### config.mk
export PLATFORM = ihp-sg13g2
export DESIGN_NAME = genius_controller_flat
export DESIGN_NICKNAME = d
export VERILOG_FILES = /design/src/rtl/genius_pkg.sv /design/src/rtl/genius_if.sv /design/src/rtl/genius_key_press_detect.sv /design/src/rtl/genius_controller.sv /design/src/flat_wrapper.sv
export SDC_FILE = /design/constraint.sdc
export NUM_CORES = 1
export LEC_CHECK = 0
export ABC_AREA = 1
export BUFFER_PORTS_ARGS = -buffer_cell sg13g2_buf_1
export CAP_MARGIN = 10
export CORE_AREA = 24 24 87 90
export CTS_BUF_LIST = sg13g2_buf_8 sg13g2_buf_16
export DETAILED_ROUTE_END_ITERATION = 7
export DIE_AREA = 0 0 111 114
export PLACE_DENSITY = 0.41
export SKIP_CTS_REPAIR_TIMING = 1
export SYNTH_ARGS = -nofsm -noshare
export SYNTH_HDL_FRONTEND = slang
export SYNTH_SLANG_ARGS = --single-unit
### constraint.sdc
create_clock -name CLOCK_50 -period 0.92 [get_ports CLOCK_50]
set_clock_uncertainty 0.15 [all_clocks]
set_input_delay 0.276 -clock CLOCK_50 [delete_from_list [all_inputs] [get_ports CLOCK_50]]
set_output_delay 0.276 -clock CLOCK_50 [all_outputs]
set_load 0.005 [all_outputs]
### src/rtl/genius_pkg.sv
// rtl/genius_pkg.sv - state type and widths shared by the Genius game controller
package genius_pkg;

  localparam int STATE_W = 3;

  typedef enum logic [STATE_W-1:0] {
    INIT       = 3'd0,
    SETUP      = 3'd1,
    SEQUENCE   = 3'd2,
    PLAY       = 3'd3,
    CHECK      = 3'd4,
    NEXT_ROUND = 3'd5,
    RESULT     = 3'd6
  } state_t;

endpackage

### src/rtl/genius_if.sv
// rtl/genius_if.sv - control/status bundle between the game controller and datapath
interface genius_if;
  import genius_pkg::*;

  logic               R1;
  logic               R2;
  logic               E1;
  logic               E2;
  logic               E3;
  logic               E4;
  logic               SEL;
  logic [STATE_W-1:0] state_o;
  logic               end_FPGA;
  logic               end_User;
  logic               end_time;
  logic               win;
  logic               match;

  modport master (
    output R1, R2, E1, E2, E3, E4, SEL, state_o,
    input  end_FPGA, end_User, end_time, win, match
  );

  modport slave (
    input  R1, R2, E1, E2, E3, E4, SEL, state_o,
    output end_FPGA, end_User, end_time, win, match
  );
endinterface

### src/rtl/genius_key_press_detect.sv
// rtl/genius_key_press_detect.sv - confirm-key synchroniser and one-cycle press pulse
module key_press_detect #(
  parameter int SYNC_STAGES = 2
) (
  input  logic clk,
  input  logic rst_n,
  input  logic key_n,
  output logic press
);

  logic [SYNC_STAGES-1:0] sync;
  logic                   key_prev;
  logic                   press_q;

  // Everything resets to "released" so reset release never looks like a press.
  always_ff @(posedge clk or negedge rst_n) begin
    if (!rst_n) begin
      sync     <= '1;
      key_prev <= 1'b1;
      press_q  <= 1'b0;
    end else begin
      sync     <= {sync[SYNC_STAGES-2:0], key_n};
      key_prev <= sync[SYNC_STAGES-1];
      press_q  <= key_prev & ~sync[SYNC_STAGES-1];
    end
  end

  assign press = press_q;

endmodule

### src/rtl/genius_controller.sv
// rtl/genius_controller.sv - Moore sequencing FSM for the Genius memory game
module genius_controller
  import genius_pkg::*;
#(
  parameter int SYNC_STAGES = 2
) (
  input  logic     CLOCK_50,
  input  logic     reset,
  input  logic     KEY_ENTER,
  genius_if.master dp
);

  state_t state;
  state_t next_state;
  logic   press;

  key_press_detect #(.SYNC_STAGES(SYNC_STAGES)) u_key (
    .clk   (CLOCK_50),
    .rst_n (reset),
    .key_n (KEY_ENTER),
    .press (press)
  );

  always_ff @(posedge CLOCK_50 or negedge reset) begin
    if (!reset) state <= INIT;
    else        state <= next_state;
  end

  // end_User has priority over end_time when both arrive together.
  always_comb begin
    next_state = state;
    case (state)
      INIT:       next_state = SETUP;
      SETUP:      if (press) next_state = SEQUENCE;
      SEQUENCE:   if (dp.end_FPGA) next_state = PLAY;
      PLAY: begin
        if (dp.end_User)      next_state = CHECK;
        else if (dp.end_time) next_state = RESULT;
      end
      CHECK:      next_state = (dp.match && !dp.win) ? NEXT_ROUND : RESULT;
      NEXT_ROUND: next_state = SEQUENCE;
      RESULT:     if (press) next_state = INIT;
      default:    next_state = INIT;
    endcase
  end

  always_comb begin
    dp.R1  = 1'b0;
    dp.R2  = 1'b0;
    dp.E1  = 1'b0;
    dp.E2  = 1'b0;
    dp.E3  = 1'b0;
    dp.E4  = 1'b0;
    dp.SEL = 1'b1;
    case (state)
      INIT: begin
        dp.R1 = 1'b1;
        dp.R2 = 1'b1;
      end
      SETUP:    dp.E1 = 1'b1;
      SEQUENCE: dp.E3 = 1'b1;
      PLAY:     dp.E2 = 1'b1;
      CHECK:    ;
      NEXT_ROUND: begin
        dp.E4 = 1'b1;
        dp.R2 = 1'b1;
      end
      default:  dp.SEL = 1'b0;
    endcase
  end

  assign dp.state_o = state;

endmodule

### src/flat_wrapper.sv
// flat-port wrapper written by rule: the top's interface ports become plain ports
module genius_controller_flat import genius_pkg::*;
#(
  parameter int SYNC_STAGES = 2
)
  (CLOCK_50, reset, KEY_ENTER, dp_R1, dp_R2, dp_E1, dp_E2, dp_E3, dp_E4, dp_SEL, dp_state_o, dp_end_FPGA, dp_end_User, dp_end_time, dp_win, dp_match);
  genius_if dp_i ();
  input  logic CLOCK_50;
  input  logic reset;
  input  logic KEY_ENTER;
  output wire logic [$bits(dp_i.R1)-1:0] dp_R1;
  output wire logic [$bits(dp_i.R2)-1:0] dp_R2;
  output wire logic [$bits(dp_i.E1)-1:0] dp_E1;
  output wire logic [$bits(dp_i.E2)-1:0] dp_E2;
  output wire logic [$bits(dp_i.E3)-1:0] dp_E3;
  output wire logic [$bits(dp_i.E4)-1:0] dp_E4;
  output wire logic [$bits(dp_i.SEL)-1:0] dp_SEL;
  output wire logic [$bits(dp_i.state_o)-1:0] dp_state_o;
  input wire logic [$bits(dp_i.end_FPGA)-1:0] dp_end_FPGA;
  input wire logic [$bits(dp_i.end_User)-1:0] dp_end_User;
  input wire logic [$bits(dp_i.end_time)-1:0] dp_end_time;
  input wire logic [$bits(dp_i.win)-1:0] dp_win;
  input wire logic [$bits(dp_i.match)-1:0] dp_match;
  assign dp_R1 = dp_i.R1;
  assign dp_R2 = dp_i.R2;
  assign dp_E1 = dp_i.E1;
  assign dp_E2 = dp_i.E2;
  assign dp_E3 = dp_i.E3;
  assign dp_E4 = dp_i.E4;
  assign dp_SEL = dp_i.SEL;
  assign dp_state_o = dp_i.state_o;
  assign dp_i.end_FPGA = dp_end_FPGA;
  assign dp_i.end_User = dp_end_User;
  assign dp_i.end_time = dp_end_time;
  assign dp_i.win = dp_win;
  assign dp_i.match = dp_match;
  genius_controller #(.SYNC_STAGES(SYNC_STAGES)) u_core (.CLOCK_50(CLOCK_50), .reset(reset), .KEY_ENTER(KEY_ENTER), .dp(dp_i));
endmodule
==> results of run 1 <==
cells by family (layout without fill, tap and decap cells):
family | after synthesis | in the layout | share of synthesized area (%)
buf+inv | 9 | 57 | 7.59
compound gates | 3 | 3 | 3.80
simple gates | 35 | 35 | 40.8
flops | 7 | 7 | 47.8
area by class of cell:
| type | count | area [sq um] | share of cell area (%) |
|---|---|---|---|
| Sequential cell | 7 | 348 | 28.9 |
| Clock buffer | 3 | 70.8 | 5.87 |
| Clock inverter | 1 | 5.44 | 0.452 |
| Multi-Input combinational cell | 38 | 348 | 28.9 |
| Timing Repair Buffer | 44 | 368 | 30.6 |
| Inverter | 9 | 63.5 | 5.27 |
flip-flops by register name, summed over array words and instances (netlist names):
register and flops:
u_core.dp.state_o 3, u_core.u_key.key_prev 1, u_core.u_key.sync 2, u_core.u_key.press 1
per-layer routing:
metal	track usage [%]	up-vias	routed length [microns]
Metal4	0	0	0
Metal3	3.98	0	977
Metal2	3.97	204	880
Metal5	0	-	0
Metal1	-	269	-
critical path: stages (launching register included):
cell and delay (ps):
sg13g2_dfrbpq_2 240, sg13g2_buf_8 100, sg13g2_nor2_2 30, sg13g2_or2_1 100, sg13g2_buf_2 80
final timing paths:
| kind | start | endpoint | cells after the start |
|---|---|---|---|
| worst max-delay path | u_core.dp.state_o[1]$_DFFE_PN0P_ | dp_R2 | 4 |
| worst min-delay path | u_core.u_key.sync[0]$_DFF_PN1_ | u_core.u_key.sync[1]$_DFF_PN1_ | 0 |
| worst max register to register | u_core.dp.state_o[0]$_DFFE_PN0P_ | u_core.dp.state_o[0]$_DFFE_PN0P_ | 8 |
| worst min register to register | u_core.u_key.sync[0]$_DFF_PN1_ | u_core.u_key.sync[1]$_DFF_PN1_ | 0 |
| max in group asynchronous | reset | u_core.u_key.press$_DFF_PN0_ | 1 |
| min in group asynchronous | reset | u_core.dp.state_o[0]$_DFFE_PN0P_ | 1 |
cell usage after synthesis, drive strengths merged:
| cell | count | area (sq um) |
|---|---|---|
| nand2 | 15 | 116 |
| inv | 9 | 54.4 |
| dfrbpq | 7 | 343 |
| nand3 | 7 | 63.5 |
| nor2 | 6 | 47.2 |
| nor2b | 2 | 18.1 |
| nor3 | 2 | 18.1 |
| o21ai | 2 | 18.1 |
| a21oi | 1 | 9.07 |
| nand2b | 1 | 9.07 |
| nand4 | 1 | 10.9 |
| or2 | 1 | 9.07 |
stage by stage:
| stage | cell area (sq um) | std cells | hold WS [ps] |
|---|---|---|---|
| finish | 1200 | 102 | 42.1 |
| global route | 1200 | 102 | 47.3 |
| CTS | 1070 | 93 | 43.7 |
| detailed placement | 989 | 89 | 41.5 |
| global placement | 989 | 89 | 38.6 |
| floorplan | 729 | 54 | 33.6 |
where the power goes:
group / switching, mW / internal, mW
Clock: 0.0924 / 0.242
Combinational: 0.397 / 0.449
Sequential: 0.0734 / 0.519
==> results.txt, run 1 <==
- Count of state elements after synthesis: 7
- Maximum fanout count along the critical path: 6
- Max-slew violation count: 0
- Via count of the first global-routing pass: 458
- TritonCTS Sinks: 7
* Post-synthesis net count: 62
* Number of design-rule violations left by the first detailed-router iteration: 11
- Status: complete, but fails checks
* Share of synthesized area occupied by flip-flops and latches: 47.8%
* Final net count: 111
- Detailed-routing iteration count for the pre-antenna-repair pass: 3
- Die Ht: 114 microns
- For the pin with the worst max-slew slack, the measured transition is 186 ps.
* Gr usage total: 2.00%
* Chip Width: 111 microns
- Routed WL per cell: 18.2 microns
- Required time at the worst-slack endpoint: 490 ps
* Setup total negative slack: -1260 ps
- Setup repair after global routing missed its margin: true
- For this design the top-level I/O count stands at 18.
- The total overflow left after global routing is 0.
- The first global-routing pass estimated 2700 microns of wire.
- Summing internal, switching and leakage power gives 1.77 mW.
- After synthesis, the mean cell area works out to 13.3 sq um.
* R2r setup slk: -110 ps
* Per-cell via count in the routed design: 4.64
- Warning count from the yosys run: 1
* Gate count of the mapped netlist: 54
* Min-delay worst type: reg -> reg
* Routability congestion estimate: 0.527
* Count of cell types in the netlist: 15
* Pin count of the biggest net entering global routing: 8
* Buffer type at the clock tree root: sg13g2_buf_8
- Final-report setup violation count: 12
* Post-detailed-route DRC marker count: 0
* Count of filler cells inserted in the layout: 278
- The total area inside the core boundary comes to 3800 sq um.
* Mapped Area: 717 sq um
- The final reports fail on negative setup slack.
* DP HPWL: 1470 microns
- Critical Path Sink Type: primary output
* Initial core utilization: 18.8%
- Number of nets with antenna violations after routing: 0
- In this run the number of H-tree levels came out at 1.
- Row generation in the floorplan step produced 16 rows.
- Worst-skew pair later-pin latency: 120 ps
- Timing analysis after detailed placement gives a worst setup slack of -80.8 ps.
- In the layout the commonest cells are sg13g2_buf_1, sg13g2_nand2_1, sg13g2_buf_2.
* Final critical-path required period: 1090 ps
- Number of buffers added by the clock tree synthesis step: 3
- Most frequent standard cell in the layout excluding fill and tap cells: sg13g2_buf_1
- Antenna violations before repair: 0
- Summed over all cells, the static leakage comes to 165 nW.
- The critical path in this run is classified as reg -> out.
- Of the available clock period, the critical path in the final layout requires 119%.
- Synthesis-to-finish area growth: 68.1%
* Max-fanout violation count: 0
* Sort of element at the start of the critical path: register
* Arrival time at the worst endpoint: 670 ps
- Well-tap cell count: 0
- Max-Cap Viols: 0
- Final antenna diode count: 0
* Total length of routed wires: 1860 microns
* Clk slew on worst S/H paths: 20 ps
- Detailed routing inserted a total of 473 vias.
- Fraction of final layout cells with drive strength greater than 1: 30.4%
- Input/output buffers: 17
- Final count of hold timing violations: 0
- Largest vdd supply drop: 17.7 mV
- The die covers 12700 sq um.
- TritonCTS clock tree: done
* Power density normalized to cell area: 1470 nW/um^2
- In the post-route analysis, the smallest setup slack over all paths is -174 ps.
* Number of buffers on the longest clock path: 2
- Timing-limited maximum frequency: 0.914 GHz
- Utilization after layout: 31.7%
- Max-Slew Margin vs Limit: 92.6%
(Power assumes the default switching activity.)
==> run 2, diff against run 1 <==
--- a/config.mk
+++ b/config.mk
@@ -9,7 +9,6 @@
 export BUFFER_PORTS_ARGS = -buffer_cell sg13g2_buf_1
 export CAP_MARGIN = 10
 export CORE_AREA = 24 24 87 90
-export CTS_BUF_LIST = sg13g2_buf_8 sg13g2_buf_16
 export DETAILED_ROUTE_END_ITERATION = 7
 export DIE_AREA = 0 0 111 114
 export PLACE_DENSITY = 0.41
==> run 2 against run 1 <==
Compared with the run above: the flow still finishes with violations (negative setup slack); global-route usage is essentially flat; setup slack worse by 51 ps; total power down 13%; critical endpoint is now dp_E2; largest cell class unchanged; clock power decreased by 58%; critical path depth grew 1; combinational power shrank 3.1%; largest power group unchanged; non-clock buffer count fell by 2; first-iteration DRC count up 18%.
==> results.txt, run 2 (same netlist as run 1, synthesis figures left out) <==
* Status: complete, but fails checks (unchanged)
- Arrival time at the worst endpoint: 720 ps (was 670 ps)
- Min-delay worst type: reg -> reg (unchanged)
- The amount of wire on Metal4 after detailed routing is 18 microns (was 0 microns).
- Fraction of final layout cells with drive strength greater than 1: 28.0% (was 30.4%)
- Delay of the slowest critical-path stage: 230 ps (was 240 ps)
* Max-slew violation count: 0 (unchanged)
- The number of global-route vias before repair was 458 (unchanged).
* Total power draw: 1.54 mW (was 1.77 mW)
* Number of nets with antenna violations after routing: 0 (unchanged)
* Number of buffers added by the clock tree synthesis step: 3 (unchanged)
- TritonCTS Sinks: 7 (unchanged)
* Total number of vias: 449 (was 473)
- Critical path type: reg -> out (unchanged)
* Critical Path Slowest Stage Cell: sg13g2_dfrbpq_2 (unchanged)
- The time the final worst path needs with I/O delays and setup is 1140 ps (was 1090 ps).
- Area of the core: 3800 sq um (unchanged)
- Largest vdd supply drop: 13.2 mV (was 17.7 mV)
* Crit path cell chain: buf_8 > nand2_2 > nor2_2 > buf_1 > buf_2 (was buf_8 > nor2_2 > or2_1 > buf_2)
- The combinational share of power is 53.4% (was 47.7%).
- Power density normalized to cell area: 1340 nW/um^2 (was 1470 nW/um^2)
- The CTS tree was done (unchanged).
- The placer congestion estimate was 0.527 (unchanged).
- Cell Area, Placed: 989 sq um (unchanged)
- Final net count: 109 (was 111)
- Violations in the final reports: negative setup slack (unchanged)
- The largest buffer count on any clock path came to 2 (unchanged).
- Max-Slew Margin vs Limit: 92.8% (was 92.6%)
- The number of failing hold endpoints at the final stage was 0 (unchanged).
* Buffer type at the clock tree root: sg13g2_buf_2 (was sg13g2_buf_8)
- Final antenna diode count: 0 (unchanged)
- The total internal power was 1.02 mW (was 1.21 mW).
- Required time at the worst-slack endpoint: 490 ps (about the same)
- DIE AREA: 12700 sq um (unchanged)
- The wire length per cell came to 17.9 microns (was 18.2 microns).
- The HPWL after detailed placement came to 1470 microns (unchanged).
* Total length of routed wires: 1790 microns (was 1860 microns)
- The slew at the pin closest to its max-slew limit was 180 ps (was 186 ps).
- Clock Power Share: 9.1% (was 18.9%)
* Largest register FFs: 3 (unchanged)
- The total number of placement rows was 16 (unchanged).
* Fraction of power consumed by sequential logic: 37.4% (was 33.4%)
* Gr usage total: 2.02% (was 2.00%)
* Initial core utilization: 18.8% (unchanged)
- The number of antenna violations at the first check in global routing is 0 (unchanged).
- The length of the first detailed-routing pass in iterations was 4 (was 3).
* Synthesis-to-finish area growth: 59.7% (was 68.1%)
- Setup repair after global routing missed its margin: true (unchanged).
* Critical Path Sink Type: primary output (unchanged)
* Well-tap cell count: 0 (unchanged)
* Detail Route Metal3 WL: 963 microns (was 977 microns)
- The most common library cell in the layout ignoring fill and taps was sg13g2_buf_1 (unchanged).
- The category of the worst setup path launch point is a register (unchanged).
- First-pass GRT wire length: 2710 microns (was 2700 microns)
- Utilization after layout: 30.1% (was 31.7%)
- The max-cap violation count is 0 (unchanged).
- Final Cell Area: 1140 sq um (was 1200 sq um)
- The count of H-tree levels built during CTS was 1 (unchanged).
* Number of ports placed on the die boundary: 18 (unchanged)
- The number of DRC violations after detailed routing came to 0 (unchanged).
- The clock-pin slew of the registers on the worst-case setup and hold paths is 50 ps (was 20 ps).
- Highest-count cells in the layout ignoring fill and taps: sg13g2_buf_1, sg13g2_nand2_1, sg13g2_buf_2 (unchanged).
* DRT Metal2 WL: 804 microns (was 880 microns)
- Input/output buffers: 17 (unchanged)
- Slack of the critical path: -225 ps (was -174 ps)
- The maximum fanout along the worst path is 5 (was 6).
- Per-cell via count in the routed design: 4.49 (was 4.64)
- Final period utilization: 124% (was 119%)
- Chip Width: 111 microns (unchanged)
- Static Leak: 169 nW (was 165 nW)
* Final-report setup violation count: 13 (was 12)
- The net switching power figure is 0.518 mW (was 0.563 mW).
- The switching part of the total is 33.7% (was 31.7%).
* Grt ovf: 0 (unchanged)
- Timing-limited maximum frequency: 0.873 GHz (was 0.914 GHz)
- The die outline height came to 114 microns (unchanged).
* Count of filler cells inserted in the layout: 276 (was 278)
* Pin count of the biggest net entering global routing: 8 (unchanged)
- Number of design-rule violations left by the first detailed-router iteration: 13 (was 11)
- The clock insertion delay at the later pin of the skew report was 150 ps (was 120 ps).
- Max-fanout violation count: 0 (unchanged)
-- run 2: cell count changes in the layout (fill, tap and decap cells not counted), sizes merged --
cell,previous run,this run
buf,47,45
-- run 2: final timing paths --
kind | startpoint | cells after the start | end | slack [ps]
worst max-delay path | u_core.dp.state_o[1]$_DFFE_PN0P_ | 5 | dp_E2 | -220
worst min-delay path | u_core.u_key.sync[0]$_DFF_PN1_ | 0 | u_core.u_key.sync[1]$_DFF_PN1_ | 50
worst max register to register | u_core.dp.state_o[1]$_DFFE_PN0P_ | 7 | u_core.dp.state_o[2]$_DFFE_PN0P_ | -140
worst min register to register | u_core.u_key.sync[0]$_DFF_PN1_ | 0 | u_core.u_key.sync[1]$_DFF_PN1_ | 50
max in group asynchronous | reset | 1 | u_core.dp.state_o[1]$_DFFE_PN0P_ | 320
min in group asynchronous | reset | 1 | u_core.u_key.key_prev$_DFF_PN1_ | 280
-- run 2: metal layers --
| layer | vias to the layer above | GRT usage (%) | part of all wire (%) |
|---|---|---|---|
| Metal1 | 266 | - | - |
| Metal2 | 181 | 3.97 | 45 |
| Metal3 | 2 | 4.06 | 54 |
| Metal4 | 0 | 0 | 1.0 |
| Metal5 | - | 0 | 0 |
-- run 2: power groups by stage --
stage / sequential, mW / combinational (mW) / clock (mW)
after floorplan: 0.593 / 0.298 / 0
after global routing: 0.585 / 0.926 / 0.161
after CTS: 0.578 / 0.651 / 0.146
final: 0.576 / 0.821 / 0.140
after detailed placement: 0.585 / 0.648 / 0
after global placement: 0.582 / 0.647 / 0
-- run 2: area by class of cell --
class                      count  area [sq um]  area share, %
clock buffer                   3          27.2           2.38
clock inverter                 1          5.44          0.475
inverter                       9          54.4           4.75
multi-input combinational     38           341           29.8
sequential                     7           348           30.4
timing repair buffer          42           368           32.2
-- run 2: worst max-delay path, delay by kind of cell (launching register included) --
kind          cells  cell delay [ps]
simple gates      2              110
flops             1              230
buf+inv           3              230
-- run 2: through the flow --
step / setup slack (ps) / instances / hold WS (ps) / setup TNS, ps
floorplan: 3.22 / 54 / 33.6 / 0
global placement: -91.3 / 89 / 38.6 / -356
detailed placement: -80.8 / 89 / 41.5 / -361
CTS: -249 / 93 / 50.7 / -1820
global route: -290 / 100 / 56.2 / -2630
finish: -225 / 100 / 49.3 / -1750
